### src/rtl/video_timing_gen.sv
// ----------------------------------------------------------------------------
// video_timing_gen
//
// Parametrised raster timing generator. A clock divider produces one pixel
// tick every CLK_DIV enabled clk cycles. On each tick every output is loaded
// from the internal raster position and the position then advances, so the
// outputs always describe the pixel that was just issued. All outputs are
// registered, which keeps sync/DE/blank free of decode glitches.
//
// Ports:
//   clk        in   system clock
//   rst_n      in   asynchronous active-low reset
//   en         in   timing advance enable (freezes divider, position, outputs)
//   resync     in   synchronous restart to frame start (overrides en)
//   irq_line   in   line number compared against y for line_match
//   x, y       out  current pixel column / line
//   pix_ce     out  one-clk strobe: x/y/syncs were just updated
//   de         out  display enable (inside active area)
//   hblank     out  x >= H_ACTIVE
//   vblank     out  y >= V_ACTIVE
//   hsync      out  horizontal sync, active level H_POL
//   vsync      out  vertical sync, active level V_POL
//   newline    out  one-clk pulse with pix_ce when x = 0
//   newframe   out  one-clk pulse with pix_ce when x = 0, y = 0
//   line_match out  one-clk pulse with pix_ce when x = 0, y = irq_line
//   frame_cnt  out  completed-frame count (wraps, cleared only by rst_n)
// ----------------------------------------------------------------------------
module video_timing_gen #(
  parameter int H_ACTIVE = 640,
  parameter int H_FP     = 16,
  parameter int H_SYNC   = 96,
  parameter int H_BP     = 48,
  parameter int V_ACTIVE = 480,
  parameter int V_FP     = 10,
  parameter int V_SYNC   = 2,
  parameter int V_BP     = 33,
  parameter int H_POL    = 0,
  parameter int V_POL    = 0,
  parameter int CLK_DIV  = 2,
  parameter int CW       = 10,
  parameter int FRAME_W  = 16
) (
  input  logic               clk,
  input  logic               rst_n,
  input  logic               en,
  input  logic               resync,
  input  logic [CW-1:0]      irq_line,
  output logic [CW-1:0]      x,
  output logic [CW-1:0]      y,
  output logic               pix_ce,
  output logic               de,
  output logic               hblank,
  output logic               vblank,
  output logic               hsync,
  output logic               vsync,
  output logic               newline,
  output logic               newframe,
  output logic               line_match,
  output logic [FRAME_W-1:0] frame_cnt
);

  localparam int H_TOTAL = H_ACTIVE + H_FP + H_SYNC + H_BP;
  localparam int V_TOTAL = V_ACTIVE + V_FP + V_SYNC + V_BP;

  // Divider width; a 1-bit counter that never leaves 0 covers CLK_DIV = 1.
  localparam int DW = (CLK_DIV > 1) ? $clog2(CLK_DIV) : 1;
  localparam logic [DW-1:0] DIV_LAST = DW'(CLK_DIV - 1);

  // Raster landmarks, pre-sized to the counter width. Sync windows are
  // expressed as inclusive first/last so every bound fits in CW bits even
  // when the back porch is zero.
  localparam logic [CW-1:0] H_LAST     = CW'(H_TOTAL - 1);
  localparam logic [CW-1:0] V_LAST     = CW'(V_TOTAL - 1);
  localparam logic [CW-1:0] H_BLK_FST  = CW'(H_ACTIVE);
  localparam logic [CW-1:0] V_BLK_FST  = CW'(V_ACTIVE);
  localparam logic [CW-1:0] HS_FST     = CW'(H_ACTIVE + H_FP);
  localparam logic [CW-1:0] HS_LST     = CW'(H_ACTIVE + H_FP + H_SYNC - 1);
  localparam logic [CW-1:0] VS_FST     = CW'(V_ACTIVE + V_FP);
  localparam logic [CW-1:0] VS_LST     = CW'(V_ACTIVE + V_FP + V_SYNC - 1);
  localparam logic [CW-1:0] POS_ZERO   = {CW{1'b0}};

  localparam logic HSYNC_ON   = (H_POL != 0) ? 1'b1 : 1'b0;
  localparam logic VSYNC_ON   = (V_POL != 0) ? 1'b1 : 1'b0;
  localparam logic HSYNC_IDLE = ~HSYNC_ON;
  localparam logic VSYNC_IDLE = ~VSYNC_ON;

  // Divider and internal raster position (the pixel to be issued next).
  logic [DW-1:0]      div_q,   div_d;
  logic [CW-1:0]      pos_x_q, pos_x_d;
  logic [CW-1:0]      pos_y_q, pos_y_d;
  logic [FRAME_W-1:0] frame_q, frame_d;

  // Registered outputs.
  logic [CW-1:0] x_q,      x_d;
  logic [CW-1:0] y_q,      y_d;
  logic          pix_ce_q, pix_ce_d;
  logic          de_q,     de_d;
  logic          hblank_q, hblank_d;
  logic          vblank_q, vblank_d;
  logic          hsync_q,  hsync_d;
  logic          vsync_q,  vsync_d;
  logic          nline_q,  nline_d;
  logic          nframe_q, nframe_d;
  logic          lmatch_q, lmatch_d;

  // Combinational helpers.
  logic tick_s;
  logic at_eol_s;
  logic at_eof_s;
  logic at_x0_s;
  logic at_y0_s;
  logic hblank_s;
  logic vblank_s;
  logic hsync_act_s;
  logic vsync_act_s;

  // Pixel tick and position landmarks decoded from the internal position.
  always_comb begin
    tick_s      = en && (div_q == DIV_LAST);
    at_eol_s    = (pos_x_q == H_LAST);
    at_eof_s    = (pos_y_q == V_LAST);
    at_x0_s     = (pos_x_q == POS_ZERO);
    at_y0_s     = (pos_y_q == POS_ZERO);
    hblank_s    = (pos_x_q >= H_BLK_FST);
    vblank_s    = (pos_y_q >= V_BLK_FST);
    hsync_act_s = (pos_x_q >= HS_FST) && (pos_x_q <= HS_LST);
    vsync_act_s = (pos_y_q >= VS_FST) && (pos_y_q <= VS_LST);
  end

  // Divider next state: counts only while enabled, restarts on resync.
  always_comb begin
    div_d = div_q;
    if (resync) begin
      div_d = {DW{1'b0}};
    end else if (tick_s) begin
      div_d = {DW{1'b0}};
    end else if (en) begin
      div_d = div_q + DW'(1);
    end else begin
      div_d = div_q;
    end
  end

  // Raster position advance and completed-frame counting.
  always_comb begin
    pos_x_d = pos_x_q;
    pos_y_d = pos_y_q;
    frame_d = frame_q;
    if (resync) begin
      // Frame count deliberately survives a resync.
      pos_x_d = POS_ZERO;
      pos_y_d = POS_ZERO;
      frame_d = frame_q;
    end else if (tick_s) begin
      if (at_eol_s) begin
        pos_x_d = POS_ZERO;
        if (at_eof_s) begin
          pos_y_d = POS_ZERO;
          frame_d = frame_q + FRAME_W'(1);
        end else begin
          pos_y_d = pos_y_q + CW'(1);
          frame_d = frame_q;
        end
      end else begin
        pos_x_d = pos_x_q + CW'(1);
        pos_y_d = pos_y_q;
        frame_d = frame_q;
      end
    end else begin
      pos_x_d = pos_x_q;
      pos_y_d = pos_y_q;
      frame_d = frame_q;
    end
  end

  // Output next state: load from the position on a tick, otherwise hold
  // levels and drop the single-cycle strobes.
  always_comb begin
    x_d      = x_q;
    y_d      = y_q;
    de_d     = de_q;
    hblank_d = hblank_q;
    vblank_d = vblank_q;
    hsync_d  = hsync_q;
    vsync_d  = vsync_q;
    pix_ce_d = 1'b0;
    nline_d  = 1'b0;
    nframe_d = 1'b0;
    lmatch_d = 1'b0;
    if (resync) begin
      x_d      = POS_ZERO;
      y_d      = POS_ZERO;
      de_d     = 1'b0;
      hblank_d = 1'b0;
      vblank_d = 1'b0;
      hsync_d  = HSYNC_IDLE;
      vsync_d  = VSYNC_IDLE;
    end else if (tick_s) begin
      x_d      = pos_x_q;
      y_d      = pos_y_q;
      hblank_d = hblank_s;
      vblank_d = vblank_s;
      de_d     = !hblank_s && !vblank_s;
      hsync_d  = hsync_act_s ? HSYNC_ON : HSYNC_IDLE;
      vsync_d  = vsync_act_s ? VSYNC_ON : VSYNC_IDLE;
      pix_ce_d = 1'b1;
      nline_d  = at_x0_s;
      nframe_d = at_x0_s && at_y0_s;
      // irq_line is sampled here, on the tick, so it may change freely.
      lmatch_d = at_x0_s && (pos_y_q == irq_line);
    end else begin
      x_d      = x_q;
      y_d      = y_q;
      de_d     = de_q;
      hblank_d = hblank_q;
      vblank_d = vblank_q;
      hsync_d  = hsync_q;
      vsync_d  = vsync_q;
    end
  end

  // State and output registers with asynchronous clear.
  always_ff @(posedge clk or negedge rst_n) begin
    if (!rst_n) begin
      div_q    <= {DW{1'b0}};
      pos_x_q  <= POS_ZERO;
      pos_y_q  <= POS_ZERO;
      frame_q  <= {FRAME_W{1'b0}};
      x_q      <= POS_ZERO;
      y_q      <= POS_ZERO;
      pix_ce_q <= 1'b0;
      de_q     <= 1'b0;
      hblank_q <= 1'b0;
      vblank_q <= 1'b0;
      hsync_q  <= HSYNC_IDLE;
      vsync_q  <= VSYNC_IDLE;
      nline_q  <= 1'b0;
      nframe_q <= 1'b0;
      lmatch_q <= 1'b0;
    end else begin
      div_q    <= div_d;
      pos_x_q  <= pos_x_d;
      pos_y_q  <= pos_y_d;
      frame_q  <= frame_d;
      x_q      <= x_d;
      y_q      <= y_d;
      pix_ce_q <= pix_ce_d;
      de_q     <= de_d;
      hblank_q <= hblank_d;
      vblank_q <= vblank_d;
      hsync_q  <= hsync_d;
      vsync_q  <= vsync_d;
      nline_q  <= nline_d;
      nframe_q <= nframe_d;
      lmatch_q <= lmatch_d;
    end
  end

  assign x          = x_q;
  assign y          = y_q;
  assign pix_ce     = pix_ce_q;
  assign de         = de_q;
  assign hblank     = hblank_q;
  assign vblank     = vblank_q;
  assign hsync      = hsync_q;
  assign vsync      = vsync_q;
  assign newline    = nline_q;
  assign newframe   = nframe_q;
  assign line_match = lmatch_q;
  assign frame_cnt  = frame_q;

endmodule

### config.mk
export PLATFORM = asap7
export DESIGN_NAME = video_timing_gen
export DESIGN_NICKNAME = d
export VERILOG_FILES = /design/src/rtl/video_timing_gen.sv
export SDC_FILE = /design/constraint.sdc
export NUM_CORES = 1
export LEC_CHECK = 0
export BUFFER_PORTS_ARGS = -buffer_cell BUFx3_ASAP7_75t_R
export CORE_MARGIN = 3
export CORE_UTILIZATION = 52
export CORNER = BC
export DETAILED_ROUTE_END_ITERATION = 6
export GPL_ROUTABILITY_DRIVEN = 1
export GPL_TIMING_DRIVEN = 1
export PLACE_DENSITY = 0.78
export SYNTH_ARGS = -nofsm -noshare
export SYNTH_HDL_FRONTEND = slang
export SYNTH_SLANG_ARGS = --single-unit
### constraint.sdc
# times in ps, capacitances in fF
create_clock -name clk -period 215 [get_ports clk]
set_input_delay 10.75 -clock clk [delete_from_list [all_inputs] [get_ports clk]]
set_output_delay 10.75 -clock clk [all_outputs]
set_load 10 [all_outputs]
### asap7_excerpts/config.mk
# Some lines of asap7/config.mk
# The design's config.mk overrides what is set with ?=.
export DONT_USE_CELLS          = *x1p*_ASAP7* *xp*_ASAP7*
export DONT_USE_CELLS          += SDF* ICG*
export IO_PLACER_H             ?= M4
export IO_PLACER_V             ?= M5
export MIN_ROUTING_LAYER       ?= M2
export MIN_CLK_ROUTING_LAYER   ?= M4
export MAX_ROUTING_LAYER       ?= M7
### asap7_excerpts/tech.lef
# Some lines of asap7/lef/asap7_tech_1x_201209.lef
LAYER M2
  TYPE ROUTING ;
  DIRECTION HORIZONTAL ;
  WIDTH 0.018 ;
  PITCH 0.045 0.036 ;
END M2
LAYER M3
  TYPE ROUTING ;
  DIRECTION VERTICAL ;
  PITCH 0.036 ;
  WIDTH 0.018 ;
END M3
LAYER M4
  TYPE ROUTING ;
  DIRECTION HORIZONTAL ;
  PITCH 0.048 ;
  WIDTH 0.024 ;
END M4
LAYER M5
  TYPE ROUTING ;
  DIRECTION VERTICAL ;
  PITCH 0.048 ;
  WIDTH 0.024 ;
END M5
LAYER M6
  TYPE ROUTING ;
  DIRECTION HORIZONTAL ;
  PITCH 0.064 ;
  WIDTH 0.032 ;
END M6
LAYER M7
  TYPE ROUTING ;
  DIRECTION VERTICAL ;
  PITCH 0.064 ;
  WIDTH 0.032 ;
  TYPE ROUTING ;
  DIRECTION VERTICAL ;
END M7
# Some lines of asap7/lef/asap7sc7p5t_28_R_1x_220121a.lef
SITE asap7sc7p5t
  CLASS CORE ;
  SIZE 0.054 BY 0.270 ;
END asap7sc7p5t
### asap7_excerpts/setRC.tcl
# Some lines of asap7/setRC.tcl
# kohm/um and fF/um, for estimates until the routed wires are extracted.
set_layer_rc -layer M2 -resistance 4.62311E-02 -capacitance 1.84542E-01
set_layer_rc -layer M3 -resistance 3.63251E-02 -capacitance 1.53955E-01
set_layer_rc -layer M4 -resistance 2.03083E-02 -capacitance 1.89434E-01
set_layer_rc -layer M5 -resistance 1.93005E-02 -capacitance 1.71593E-01
set_layer_rc -layer M6 -resistance 1.18619E-02 -capacitance 1.76146E-01
set_layer_rc -layer M7 -resistance 1.25311E-02 -capacitance 1.47030E-01
set_wire_rc -signal -resistance 3.23151E-02 -capacitance 1.73323E-01
set_wire_rc -clock -resistance 5.13971E-02 -capacitance 1.44549E-01
### asap7_excerpts/cells.lib
/* Excerpt of the cell library that the flow read, with its values unchanged. It holds, for a
   selection of cell families, the type with the most total area after synthesis of run 1. Some
   cells of the worst setup path after layout of run 1 are included. Some of that path's arcs have
   their delay table, with only the index points near the path's slews and loads. The other tables
   are samples, cut to their first index points. Units and nominal conditions, the same in each
   file, are given once. Everything else is left out. */
/* asap7/lib/NLDM/asap7sc7p5t_INVBUF_RVT_FF_nldm_220122.lib.gz */
library (asap7sc7p5t_INVBUF_RVT_FF_nldm_211120) {
  delay_model : table_lookup;
  capacitive_load_unit (1,ff);
  leakage_power_unit : "1pW";
  time_unit : "1ps";
  voltage_unit : "1V";
  nom_temperature : 0;
  nom_voltage : 0.77;
  operating_conditions (PVT_0P77V_0C) {
    process : 1;
    temperature : 0;
    voltage : 0.77;
  }
  cell (INVx1_ASAP7_75t_R) {
    area : 0.04374;
    leakage_power () {
      value : 32.6162;
    }
    pin (Y) {
      direction : output;
      function : "!A";
    }
    pin (A) {
      direction : input;
      capacitance : 0.683716;
    }
  }
}
/* asap7/lib/NLDM/asap7sc7p5t_OA_RVT_FF_nldm_211120.lib.gz */
library (asap7sc7p5t_OA_RVT_FF_nldm_211120) {
  cell (OA211x2_ASAP7_75t_R) {
    area : 0.11664;
    leakage_power () {
      value : 109.87;
    }
    pin (Y) {
      direction : output;
      function : "(A1 * B * C) + (A2 * B * C)";
    }
    pin (A1) {
      direction : input;
      capacitance : 0.541166;
    }
    pin (A2) {
      direction : input;
      capacitance : 0.570419;
    }
    pin (B) {
      direction : input;
      capacitance : 0.437017;
    }
    pin (C) {
      direction : input;
      capacitance : 0.447261;
    }
  }
}
/* asap7/lib/NLDM/asap7sc7p5t_SIMPLE_RVT_FF_nldm_211120.lib.gz */
library (asap7sc7p5t_SIMPLE_RVT_FF_nldm_250407) {
  lu_table_template (delay_template_7x7) {
    variable_1 : input_net_transition;
    variable_2 : total_output_net_capacitance;
  }
  cell (NAND2x1_ASAP7_75t_R) {
    area : 0.08748;
    cell_leakage_power : 73.0228;
    leakage_power () {
      value : 73.0228;
    }
    pin (Y) {
      direction : output;
      function : "(!A) + (!B)";
    }
    pin (A) {
      direction : input;
      capacitance : 1.07898;
    }
    pin (B) {
      direction : input;
      capacitance : 1.08055;
    }
  }
  cell (OR3x1_ASAP7_75t_R) {
    area : 0.08748;
    pin (Y) {
      direction : output;
      function : "(A) + (B) + (C)";
      timing () {
        related_pin : "C";
        timing_sense : positive_unate;
        timing_type : combinational;
        cell_fall (delay_template_7x7) {
          index_1 ("20, 40");
          index_2 ("1.44, 2.88, 5.76");
          values ( \
            "24.8895, 29.1497, 36.5426", \
            "27.5249, 31.9081, 39.4055" \
          );
        }
      }
    }
    pin (A) {
      direction : input;
      capacitance : 0.653695;
    }
    pin (B) {
      direction : input;
      capacitance : 0.613187;
    }
    pin (C) {
      direction : input;
      capacitance : 0.646268;
    }
  }
  cell (OR4x2_ASAP7_75t_R) {
    area : 0.11664;
    pin (Y) {
      direction : output;
      function : "(A) + (B) + (C) + (D)";
      timing () {
        related_pin : "A";
        timing_sense : positive_unate;
        timing_type : combinational;
        cell_fall (delay_template_7x7) {
          index_1 ("20, 40, 80");
          index_2 ("1.44, 2.88, 5.76");
          values ( \
            "31.5545, 34.8224, 40.0703", \
            "37.1811, 40.4556, 45.665", \
            "45.9979, 49.3401, 54.6352" \
          );
        }
      }
      timing () {
        related_pin : "B";
        timing_sense : positive_unate;
        timing_type : combinational;
        cell_fall (delay_template_7x7) {
          index_1 ("10, 20");
          index_2 ("2.88, 5.76");
          values ( \
            "34.1029, 39.3493", \
            "36.2135, 41.4584" \
          );
        }
      }
    }
    pin (A) {
      direction : input;
      capacitance : 0.656953;
    }
    pin (B) {
      direction : input;
      capacitance : 0.61397;
    }
    pin (C) {
      direction : input;
      capacitance : 0.611683;
    }
    pin (D) {
      direction : input;
      capacitance : 0.629715;
    }
  }
  cell (OR5x1_ASAP7_75t_R) {
    area : 0.11664;
    pin (Y) {
      direction : output;
      function : "(A) + (B) + (C) + (D) + (E)";
      timing () {
        related_pin : "E";
        timing_sense : positive_unate;
        timing_type : combinational;
        cell_fall (delay_template_7x7) {
          index_1 ("5, 10, 20");
          index_2 ("1.44, 2.88, 5.76");
          values ( \
            "34.6834, 39.835, 48.3359", \
            "35.5111, 40.6736, 49.1681", \
            "36.968, 42.1233, 50.6051" \
          );
        }
      }
    }
    pin (A) {
      direction : input;
      capacitance : 0.56734;
    }
    pin (B) {
      direction : input;
      capacitance : 0.522478;
    }
    pin (C) {
      direction : input;
      capacitance : 0.520474;
    }
    pin (D) {
      direction : input;
      capacitance : 0.52088;
    }
    pin (E) {
      direction : input;
      capacitance : 0.561649;
    }
  }
  cell (XNOR2x2_ASAP7_75t_R) {
    area : 0.16038;
    pin (Y) {
      direction : output;
      function : "(A * B) + (!A * !B)";
      timing () {
        related_pin : "B";
        timing_sense : non_unate;
        timing_type : combinational;
        cell_rise (delay_template_7x7) {
          index_1 ("5, 10, 20");
          index_2 ("1.44, 2.88");
          values ( \
            "20.2804, 22.5535", \
            "21.748, 24.0141", \
            "24.3823, 26.647" \
          );
        }
      }
    }
    pin (A) {
      direction : input;
      capacitance : 1.08224;
    }
    pin (B) {
      direction : input;
      capacitance : 1.01434;
    }
  }
  cell (XOR2x2_ASAP7_75t_R) {
    area : 0.16038;
    cell_leakage_power : 157.72;
    leakage_power () {
      value : 157.72;
    }
    pin (Y) {
      direction : output;
      function : "(A * !B) + (!A * B)";
    }
    pin (A) {
      direction : input;
      capacitance : 0.995826;
    }
    pin (B) {
      direction : input;
      capacitance : 1.08174;
    }
  }
}
/* asap7/lib/NLDM/asap7sc7p5t_SEQ_RVT_FF_nldm_220123.lib */
library (asap7sc7p5t_SEQ_RVT_FF_nldm_220123) {
  lu_table_template (delay_template_7x7) {
    variable_1 : input_net_transition;
    variable_2 : total_output_net_capacitance;
  }
  power_lut_template (passive_power_template_7x1) {
    variable_1 : input_transition_time;
  }
  cell (DFFASRHQNx1_ASAP7_75t_R) {
    area : 0.37908;
    leakage_power () {
      value : 190.671;
    }
    pin (QN) {
      direction : output;
      function : "IQN";
      timing () {
        related_pin : "CLK";
        timing_sense : non_unate;
        timing_type : rising_edge;
        cell_fall (delay_template_7x7) {
          index_1 ("10, 20, 40");
          index_2 ("0.72, 1.44");
          values ( \
            "38.0546, 41.9779", \
            "40.8568, 44.7739", \
            "45.0069, 48.9207" \
          );
        }
      }
    }
    pin (CLK) {
      direction : input;
      capacitance : 0.503152;
      internal_power () {
        when : "(!D * !RESETN * !SETN * !QN)";
        rise_power (passive_power_template_7x1) {
          index_1 ("5, 10");
          values ( \
            "0.3345, 0.32966" \
          );
        }
      }
    }
    pin (D) {
      direction : input;
      capacitance : 0.623429;
    }
    pin (RESETN) {
      direction : input;
      capacitance : 0.802909;
    }
    pin (SETN) {
      direction : input;
      capacitance : 1.16446;
    }
    ff (IQN,IQNN) {
      clear : "!SETN";
      clocked_on : "CLK";
      next_state : "!D";
      preset : "!RESETN";
    }
  }
}
# The excerpt's cells in the synthesized netlist of run 1
synth_cell_usage:
  columns: ["cell", "n", "total_area_um2"]
  rows:
  - ["DFFASRHQNx1", 66, 25.019]
  - ["INVx1", 63, 2.756]
  - ["OA211x2", 21, 2.449]
  - ["NAND2x1", 23, 2.012]
  - ["XOR2x2", 11, 1.764]
  - ["OR3x1", 19, 1.662]
  - ["XNOR2x2", 8, 1.283]
  - ["OR5x1", 7, 0.816]
  - ["OR4x2", 2, 0.233]
  - ["types not in the excerpt (22)", 134, 13.282]
  - ["total", 354, 51.278]

# Worst setup path after layout of run 1, arc by arc
# Extracted parasitics: loads include the wires, and delays are computed at the effective capacitance, not at the whole load.
layout_path_start:
  path_kind: "register to register"
  launch_clk_at_ps: 45.8
layout_path_arcs:
  columns: ["cell", "pins", "edges", "input_wire_delay_ps", "in_slew_ps", "fanout", "load_cap_fF", "arc_delay_ps", "out_arrival_ps"]
  rows:
  - ["DFFASRHQNx1", "CLK to QN", "rise to fall", 0.0, 24.6, 2, 1.44, 45.7, 91.4]
  - ["OR5x1", "E to Y", "fall to fall", 0.1, 19.0, 3, 3.14, 42.6, 134.1]
  - ["OR4x2", "A to Y", "fall to fall", 0.5, 24.6, 4, 2.86, 35.9, 170.5]
  - ["OR4x2", "B to Y", "fall to fall", 0.3, 16.0, 6, 4.79, 38.5, 209.3]
  - ["OR3x1", "C to Y", "fall to fall", 0.9, 22.4, 2, 1.77, 26.2, 236.3]
  - ["XNOR2x2", "B to Y", "fall to rise", 0.1, 14.2, 1, 0.71, 21.7, 258.1]
layout_path_end:
  t_arrival_ps: 258.1
  required_ps: 248.7
  slack_ps: -9.5

==> summary.txt, run 1 <==
Run status
  – Status: finished, violations left
  – Failing checks: negative setup slack

Yosys
  – Sequential element share of the synthesized area: 0.488
  – Total of warnings raised by yosys: 1
  – Seq cells post-synth: 66
  – Area leader, netlist: DFFASRHQNx1
  – Async SR Flop Fraction: 1.00
  – Ys flop type: DFFASRHQNx1
  – Mean post-synth cell area: 0.145 um^2
  – Syn Inst Count: 354
  – Share of the synthesized area in the top cell type: 0.488
  – Mapped Area: 51.3 um^2
  – Post-synth cell types: 31
  – Top cells by area, synth: DFFASRHQNx1 49%, INVx1 5.4%, OA211x2 4.8%, NAND2x1 3.9%, XOR2x2 3.4%

Die
  – Initial Util: 0.549
  – Cell Rows: 35
  – Die W: 15.9 um
  – Die Y-Extent: 15.9 um
  – I/O pin cnt: 59
  – Core area: 93.4 um^2
  – Die ar.: 254 um^2

Detailed routing
  – DRC: 0
  – Antenna-violating nets left: 0
  – Drt wl/cell: 1.95 um
  – Drt pass-1 iters: 4
  – Final WL: 1.17 mm
  – Iter 0 DRT Violations: 135
  – Vias: 3,945
  – Via-per-instance ratio: around 6.6

Power
  – Design Power: approximately 840 uW
  – Net Sw Power: between 300 and 400 uW
  – Flop pwr share: 0.380
  – PD cells: 12,700 nW/um^2
  – Sw Share: 0.375
  – Clock share of power: 0.370
  – Peak supply drop: 3.53 mV
  – Logic gate share of total power: 0.251
  – Pint: roughly 530 uW
  – Leakage: 37.0 nW

Worst setup path
  – Crit. Startpoint: pos_x_q[4]
  – Worst Setup Path Type: flip-flop to flip-flop
  – CP endpoint kind: flip-flop
  – Critical Path RT: 249 ps
  – Worst Setup EP: frame_cnt[8]
  – Worst Setup Start Kind: flip-flop
  – Reg2Reg Setup Slack: -9 ps
  – CP max FO: 6
  – R2R depth: 5
  – FF-to-FF End: frame_cnt[8]
  – RR Startpoint: pos_x_q[4]
  – WP data arrival: 258 ps

Clock network
  – Worst-path clk slew: 26 ps
  – Clk buf depth: 2
  – CTS root buffer: BUFx2
  – CTS tree: done
  – CTS Sinks: 66
  – CTS buffer count: 9
  – Clock latency at the later pin of the worst-skew pair: 47 ps
  – H-tree depth: 3

Global route
  – Total grt overflow: 0
  – Global-route wire length before repair: about 1.8 mm
  – Largest net degree at the start of global routing: 35
  – Vias in the first global route: ~3,600
  – GRT Overall Usage: 0.0561

Timing
  – RSZ-0062 raised after global routing: true
  – Final worst-path cycle share: 1.04
  – # setup viols final: 14
  – Relative slew slack: 0.643
  – Final hold vios: 0
  – Skew final: 4.30 ps
  – Final worst setup slack: -9.47 ps
  – Final worst path period need: 224 ps
  – Worst-margin pin slew: 114 ps
  – Final slew viol count: 0
  – FMAX: 4.45 GHz
  – Worst hold margin: approximately 3.2 ps

Final layout
  – Commonest non-fill, non-tap cell in the layout: BUFx3
  – Fraction of layout cells with a size suffix above 1: 0.385
  – Most frequent cells in the layout: 100 x BUFx3, 66 x DFFASRHQNx1, 66 x TIEHIx1
  – Synthesis-to-finish area growth: 28.8%
  – Final instance count without filler cells: 600
  – # diodes: 0
  – Nets: 539

Min path
  – HP Class: input port to flip-flop

Placement
  – Hpwl dp: ~900 um
  – Port Buffers: 58
  – Routability congestion estimate from global placement: 0.556
  – DP Cell Count: 565

Job
  – Max-Cap Viols: 0
## power by group through the flow
stage          Combinational [mW]  Clock, mW  Sequential, mW
2_1_floorplan               0.147          0           0.328
3_3_place_gp                0.202          0           0.329
3_5_place_dp                0.204          0           0.329
4_1_cts                     0.210      0.311           0.319
5_1_grt                     0.220      0.325           0.320
6_report                    0.211      0.311           0.319
## what timing repair did
action / in CTS / in global routing
resized for setup: 0 / 1
hold endpoints to repair: 62 / 6
pin swaps: 7 / 5
setup buffers: 3 / 0
setup endpoints to repair: 20 / 21
hold buffers: 12 / 4
## worst max-delay path: stages, from the launching register on
cell and delay [ps]:
DFFASRHQNx1 46, OR5x1 43, OR4x2 36, OR4x2 38, OR3x1 26, XNOR2x2 22
## per-layer routing
| metal | global-route usage | vias up | routed length [um] |
|---|---|---|---|
| M6 | 0 | 0 | 0 |
| M3 | 0.107 | 291 | 537 |
| M5 | 0.0219 | 2 | 60 |
| M1 | - | 1456 | - |
| M7 | 0 | - | 0 |
| M4 | 0.0264 | 42 | 155 |
| M2 | 0.119 | 2154 | 415 |
## flip-flops by register name, summed over array words and instances, names as in the netlist
| name | cells |
|---|---|
| frame_cnt | 16 |
| pos_x_q | 10 |
| pos_y_q | 10 |
| x | 10 |
| y | 10 |
| de | 1 |
| div_q | 1 |
| hblank | 1 |
| hsync | 1 |
| line_match | 1 |
| newframe | 1 |
| newline | 1 |
| pix_ce | 1 |
| vblank | 1 |
| vsync | 1 |
## synthesized netlist by cell type, drive strengths merged, types with 2 or more instances
cell and n:
DFFASRHQN 66, INV 63, BUF 23, NAND2 23, OR3 22, OA211 21
OR4 17, AO21 15, XNOR2 14, AND3 12, XOR2 11, OA21 10
AND4 9, NOR2 9, OR2 7, OR5 7, OAI21 6, AND2 5
AO32 4, AOI21 4, AND5 2, OAI22 2
## cell type report
class	instances	area (um^2)
Clock buffer	13	1.27
Sequential cell	66	25.0
Clock inverter	3	0.248
Multi-Input combinational cell	201	21.6
Inverter	63	2.76
Timing Repair Buffer	118	10.2
Fill cell	508	27.3
Tie cell	66	2.89
Tap cell	70	2.04
## worst min path at each step
stage | start | to | slack, ps | cells after the start
floorplan | rst_n | hsync | -15 | 0
CTS | irq_line[7] | line_match | 0.3 | 4
global route | irq_line[8] | line_match | 0.6 | 4
global placement | resync | x[0] | 27 | 2
finish | irq_line[8] | line_match | 3 | 4
detailed placement | resync | x[0] | 27 | 2
## kinds of logic after synthesis
logic type	Yosys count	synth area share
AO/OA/AOI/OAI	63	0.134
XOR/XNOR	25	0.0799
buffers and inverters	86	0.0898
flip-flops	66	0.488
other	1	0.000853
AND/OR/NAND/NOR	113	0.208
## per-stage QoR
step | TNS, ps | util | worst slack (ps) | cell area [um^2]
final | -56.2 | 0.707 | -9.47 | 66.1
after global routing | -116 | 0.707 | -12.6 | 66.1
after CTS | -69.7 | 0.704 | -10.0 | 65.8
after detailed placement | -34.6 | 0.676 | -7.92 | 63.1
after global placement | -19.4 | 0.676 | -5.02 | 63.1
after floorplan | -260 | - | -24.7 | 54.2
Note: power is estimated with default switching activity, not from simulation.
==> run 2: changes to the inputs <==
--- a/config.mk
+++ b/config.mk
@@ -5,7 +5,8 @@
 export SDC_FILE = /design/constraint.sdc
 export NUM_CORES = 1
 export LEC_CHECK = 0
-export BUFFER_PORTS_ARGS = -buffer_cell BUFx3_ASAP7_75t_R
+export BUFFER_PORTS_ARGS = -buffer_cell BUFx2_ASAP7_75t_R
+export CAP_MARGIN = 20
 export CORE_MARGIN = 3
 export CORE_UTILIZATION = 52
 export CORNER = BC
==> run 2 against run 1 <==
Against the previous run:
- global-route usage is 0.092 points lower
- fmax is 1.2% higher
- final cell count stayed put
- critical path depth stayed put
- clock skew hardly changed
- worst hold slack better by 0.65 ps
- largest power group unchanged
- worst setup slack better by 2.7 ps
- first-iteration DRC count is 49% lower
- the flow still finishes with violations (negative setup slack)
- critical path type unchanged
- flip-flop and latch count stayed put
==> summary.txt, run 2 (synthesis gave the netlist of run 1 again) <==
Timing
  – RSZ-0062 raised after global routing: true
  – # setup viols final: 7 (-7)
  – Final worst path period need: 222 ps (-2.69 ps)
  – Relative slew slack: 0.757 (+0.114)
  – Worst hold margin: 3.81 ps (+0.649 ps)
  – Setup tns final: -21.4 ps (+34.8 ps)
  – Final slew viol count: 0 (unchanged)
  – Final hold vios: 0 (unchanged)
  – Worst-margin pin slew: 77.6 ps (-36.5 ps)
  – Final worst-path cycle share: 1.03 (-0.0125)
  – Final worst setup slack: -6.78 ps (+2.69 ps)
  – FMAX: 4.51 GHz (+1.2%)
  – Skew final: 4.34 ps (+0.0411 ps)

Global route
  – GRT Overall Usage: 0.0551 (-0.000918)
  – Global-route wire length before repair: 1.80 mm (-0.83%)
  – Vias in the first global route: 3,518 (-2.6%)
  – Largest net degree at the start of global routing: 35 (unchanged)
  – Total grt overflow: 0 (unchanged)

Min path
  – HP Class: input port to flip-flop

Detailed routing
  – Final WL: 1.17 mm (about the same)
  – Drt wl/cell: 1.95 um (about the same)
  – Drt pass-1 iters: 4 (unchanged)
  – Iter 0 DRT Violations: 69 (-49%)
  – Via-per-instance ratio: 6.52 (-0.79%)
  – Vias: 3,914 (-0.79%)
  – DRC: 0 (unchanged)
  – Antenna-violating nets left: 0 (unchanged)

Final layout
  – # diodes: 0 (unchanged)
  – Fraction of layout cells with a size suffix above 1: 0.385 (unchanged)
  – Fin util: 0.698 (-0.00952)
  – FILL cells: 473 (-6.9%)
  – Commonest non-fill, non-tap cell in the layout: BUFx2
  – Post-route cell area: 65.2 um^2 (-1.3%)
  – Synthesis-to-finish area growth: 27.1%
  – Max FFs per register: 16 (unchanged)
  – Most frequent cells in the layout: 81 x BUFx2, 66 x DFFASRHQNx1, 66 x TIEHIx1
  – Multi-input gate area: 21.6 um^2 (unchanged)
  – Register area: 25.0 um^2 (unchanged)
  – Nets: 539 (unchanged)

Power
  – Leakage: 35.3 nW (-4.6%)
  – PD cells: 12,700 nW/um^2 (-0.15%)
  – Peak supply drop: 4.21 mV (+19%)

Worst setup path
  – Worst Setup Path Type: flip-flop to flip-flop
  – Critical Path RT: 249 ps (about the same)
  – CP endpoint kind: flip-flop
  – Worst Setup Start Kind: flip-flop
  – Reg2Reg Setup Slack: -7 ps (+3 ps)
  – WP data arrival: 255 ps (-3 ps)
  – CP max FO: 7 (+1)

Placement
  – Routability congestion estimate from global placement: 0.559 (+0.41%)
  – Port Buffers: 58 (unchanged)
  – Hpwl dp: 891 um (-1.1%)
  – Pre-CTS setup slack: -3.18 ps (+4.74 ps)
  – Placed Instance Area: 62.3 um^2 (-1.3%)

Die
  – Core area: 93.4 um^2 (unchanged)
  – I/O pin cnt: 59 (unchanged)
  – Initial Util: 0.549 (unchanged)
  – Die ar.: 254 um^2 (unchanged)
  – Die W: 15.9 um (unchanged)
  – Cell Rows: 35 (unchanged)
  – Die Y-Extent: 15.9 um (unchanged)

Clock network
  – Worst-path clk slew: 27 ps (about the same)
  – CTS tree: done
  – Clock latency at the later pin of the worst-skew pair: 47 ps (about the same)
  – CTS root buffer: BUFx2
  – CTS Sinks: 66 (unchanged)
  – Clk buf depth: 2 (unchanged)
  – CTS buffer count: 9 (unchanged)
  – H-tree depth: 3 (unchanged)

Job
  – Max-Cap Viols: 0 (unchanged)

Run status
  – Status: finished, violations left
  – Failing checks: negative setup slack
-- run 2: cell count changes in the layout (fill, tap and decap cells not counted), sizes merged --
cell	previous run	this run
INV	66	68
BUF	131	129
-- run 2: power by group --
group	switching (mW)	leakage [nW]	internal, mW
combinational	0.133	27.3	0.0697
clock	0.183	1.10	0.124
sequential	0.00921	6.95	0.310
total	0.325	35.3	0.503
-- run 2: path summary, 6_finish.rpt --
path	startpoint	end	depth (start not counted)
min reg2reg	frame_cnt[15]	frame_cnt[15]	2
min	irq_line[7]	line_match	4
max reg2reg	pos_x_q[4]	frame_cnt[8]	5
min in group asynchronous	rst_n	y[0]	5
max in group asynchronous	rst_n	vsync	5
max	pos_x_q[4]	frame_cnt[8]	5
-- run 2: what timing repair did --
action / 4_1_cts / 5_1_grt
hold endpoints to repair: 27 / 14
gates resized for setup: 0 / 1
pin swaps: 5 / 3
setup buffers: 2 / 2
setup endpoints to repair: 13 / 14
hold buffers: 10 / 4
-- run 2: critical path, stage by stage, from the launching register on --
cell         delay, ps
DFFASRHQNx1         46
OR5x1               38
OR4x2               34
OR4x2               42
OR3x1               26
XNOR2x2             22
-- run 2: metal layers --
metal	global-route usage	vias up	routed length, um
M5	0.0208	0	56
M7	0	-	0
M6	0	0	0
M4	0.0283	39	167
M1	-	1456	-
M2	0.120	2141	411
M3	0.101	278	533
-- run 2: stage by stage --
step | total power, mW | instances
CTS | 0.830 | 594
finish | 0.828 | 600
global placement | 0.523 | 566
floorplan | 0.475 | 419
global route | 0.856 | 600
detailed placement | 0.525 | 566
-- run 2: final cells by class --
cell class,count,share of cell area
well taps,70,0.0313
clock inverters,5,0.00671
flip-flops and latches,66,0.384
multi-input cells,201,0.332
inverters,63,0.0423
repair buffers,118,0.143
clock buffers,11,0.0163
tie cells,66,0.0443
==> run 3: changes to the inputs <==
--- a/config.mk
+++ b/config.mk
@@ -7,7 +7,7 @@
 export LEC_CHECK = 0
 export BUFFER_PORTS_ARGS = -buffer_cell BUFx2_ASAP7_75t_R
 export CAP_MARGIN = 20
-export CORE_MARGIN = 3
+export CORE_MARGIN = 1
 export CORE_UTILIZATION = 52
 export CORNER = BC
 export DETAILED_ROUTE_END_ITERATION = 6
==> run 3 against run 2 <==
Against the previous run:
- the flow still finishes with violations (negative setup slack)
- first-iteration DRC count rose by 59%
- non-clock buffer count rose by 3
- highest routed layer unchanged
- sequential share of layout area fell by 0.29 points
==> summary.txt, run 3 (synthesis gave the netlist of run 1 again) <==
Global route
  – M2 usage: 0.208 (+0.0872)
  – M4 GRT Util: 0.0305 (+0.00217)
  – Grt M3 use: 0.178 (+0.0770)
  – Vias in the first global route: 3,536 (+0.51%)
  – Total grt overflow: 0 (unchanged)
  – GRT Overall Usage: 0.0901 (+0.0349)
  – GRT busiest layer: M2
  – Largest net degree at the start of global routing: 36 (+2.9%)
  – Global-route wire length before repair: 1.62 mm (-10%)

Final layout
  – Max FFs per register: 16 (unchanged)
  – Commonest non-fill, non-tap cell in the layout: BUFx2
  – Synthesis-to-finish area growth: 28.1%
  – Register area: 25.0 um^2 (unchanged)
  – Fraction of layout cells with a size suffix above 1: 0.391 (+0.00648)
  – Multi-input gate area: 21.8 um^2 (+0.74%)
  – Fin util: 0.684 (-0.0142)
  – FILL cells: 538 (+14%)
  – Final instance count without filler cells: 606 (+1.0%)
  – Post-route cell area: 65.7 um^2 (+0.76%)
  – # diodes: 0 (unchanged)
  – Most frequent cells in the layout: 81 x BUFx2, 66 x DFFASRHQNx1, 66 x TIEHIx1
  – Nets: 543 (+0.74%)

Die
  – Die ar.: 142 um^2 (-44%)
  – Core area: 96.1 um^2 (+2.9%)
  – Die W: 11.9 um (-25%)
  – Initial Util: 0.534 (-0.0153)
  – Die Y-Extent: 11.9 um (-25%)
  – I/O pin cnt: 59 (unchanged)
  – Cell Rows: 36 (+2.9%)

Placement
  – Port Buffers: 58 (unchanged)
  – Hpwl dp: 774 um (-13%)
  – Placed Instance Area: 62.4 um^2 (+0.23%)
  – Routability congestion estimate from global placement: 0.576 (+3.1%)
  – DP Cell Count: 569 (+0.53%)

Clock network
  – CTS Sinks: 66 (unchanged)
  – CTS buffer count: 9 (unchanged)
  – Clk buf depth: 2 (unchanged)
  – CTS tree: done
  – CTS root buffer: BUFx2
  – H-tree depth: 3 (unchanged)
  – Worst-path clk slew: 28 ps (about the same)
  – Clock latency at the later pin of the worst-skew pair: 48 ps (about the same)

Worst setup path
  – Crit-path cells: OR5x1 -> OR4x2 -> OR4x2 -> OR3x1 -> XNOR2x2
  – Crit path max-delay cell type: DFFASRHQNx1
  – Critical Path RT: 249 ps (about the same)
  – Crit-path most repeated cell: OR4x2
  – CP max FO: 6 (-1)
  – Worst Setup Path Type: flip-flop to flip-flop
  – WP buf/inv: 0 (unchanged)
  – Worst Setup Start Kind: flip-flop
  – WP data arrival: 261 ps (+5 ps)
  – CP endpoint kind: flip-flop
  – CP max stage delay: 46 ps (about the same)
  – Worst path top cell family by delay: simple AND/OR/NAND/NOR gates

Detailed routing
  – Via-per-instance ratio: 6.48 (-0.69%)
  – Iter 0 DRT Violations: 110 (+59%)
  – Antenna-violating nets left: 0 (unchanged)
  – Vias: 3,926 (+0.31%)
  – Drt wl/cell: 1.70 um (-12%)
  – Final WL: 1.03 mm (-12%)
  – Drt pass-1 iters: 4 (unchanged)
  – DRC: 0 (unchanged)

Timing
  – Final worst-path cycle share: 1.05 (+0.0228)
  – RSZ-0062 raised after global routing: true
  – Relative slew slack: 0.761 (+0.00379)
  – # setup viols final: 15 (+8)
  – FMAX: 4.41 GHz (-2.2%)
  – Final hold vios: 0 (unchanged)
  – Skew final: 4.39 ps (+0.0486 ps)
  – Final slew viol count: 0 (unchanged)
  – Setup tns final: -59.3 ps (-37.9 ps)
  – Final worst path period need: 227 ps (+4.90 ps)
  – Worst-margin pin slew: 76.4 ps (-1.21 ps)
  – Final worst setup slack: -11.7 ps (-4.90 ps)

Power
  – Sw Share: 0.406 (+0.0135)
  – Design Power: 822 uW (-0.77%)
  – Clock share of power: 0.366 (-0.005)
  – Flop pwr share: 0.389 (+0.004)
  – Leakage: 36.0 nW (+1.9%)
  – PD cells: 12,500 nW/um^2 (-1.5%)
  – Net Sw Power: 333 uW (+2.6%)
  – Logic gate share of total power: 0.245 (about the same)
  – Pint: 488 uW (-3.0%)
  – Peak supply drop: 3.70 mV (-12%)

Run status
  – Status: finished, violations left
  – Failing checks: negative setup slack

Job
  – Max-Cap Viols: 0 (unchanged)

Min path
  – HP Class: input port to flip-flop
## run 3: timing repair
item	in CTS	in global routing
hold endpoints to repair	28	1
setup buffers	4	2
gates resized for setup	0	3
endpoints found under the setup margin	23	25
hold buffers	11	3
gates cloned	1	0
pin swaps	11	7
## run 3: power groups by stage
stage	Clock [mW]	Combinational (mW)	Sequential, mW
final	0.301	0.201	0.319
after global routing	0.317	0.209	0.320
after CTS	0.302	0.200	0.319
after detailed placement	0	0.194	0.329
after global placement	0	0.193	0.329
after floorplan	0	0.147	0.328
## run 3: layout make-up
type                    instances  area share
flip-flops and latches         66       0.381
multi-input cells             202       0.332
repair buffers                121       0.147
tie cells                      66      0.0440
inverters                      63      0.0420
well taps                      72      0.0320
clock buffers                  10      0.0135
clock inverters                 6     0.00866
## run 3: through the flow
stage | hold slack, ps | worst slack (ps)
after CTS | 0.529 | -17.3
after global routing | 0.151 | -15.9
after global placement | 23.1 | -11.1
final | 3.20 | -11.7
after floorplan | -15.0 | -24.7
after detailed placement | 23.8 | -13.9
## run 3: worst paths after layout
kind / startpoint / endpoint / slack, ps / cells past startpoint
setup / recovery: pos_x_q[4] / frame_cnt[8] / -12 / 5
hold / removal: irq_line[8] / line_match / 3 / 4
setup reg to reg: pos_x_q[4] / frame_cnt[8] / -12 / 5
hold reg to reg: frame_cnt[15] / frame_cnt[15] / 44 / 2
max in group asynchronous: rst_n / vsync / 150 / 5
min in group asynchronous: rst_n / pos_y_q[9] / 11 / 5
## run 3: per-layer routing
layer  wire [um]  share of wire  up-vias
M7             0              0        -
M6             0              0        0
M5            35          0.034        0
M4           134           0.13       45
M3           506           0.49      271
M2           356           0.34     2146
M1             -              -     1464
## run 3: worst reg2reg max path: stages, from the launching register on
cell	delay (ps)
DFFASRHQNx1	46
OR5x1	43
OR4x2	36
OR4x2	40
OR3x1	27
XNOR2x2	22
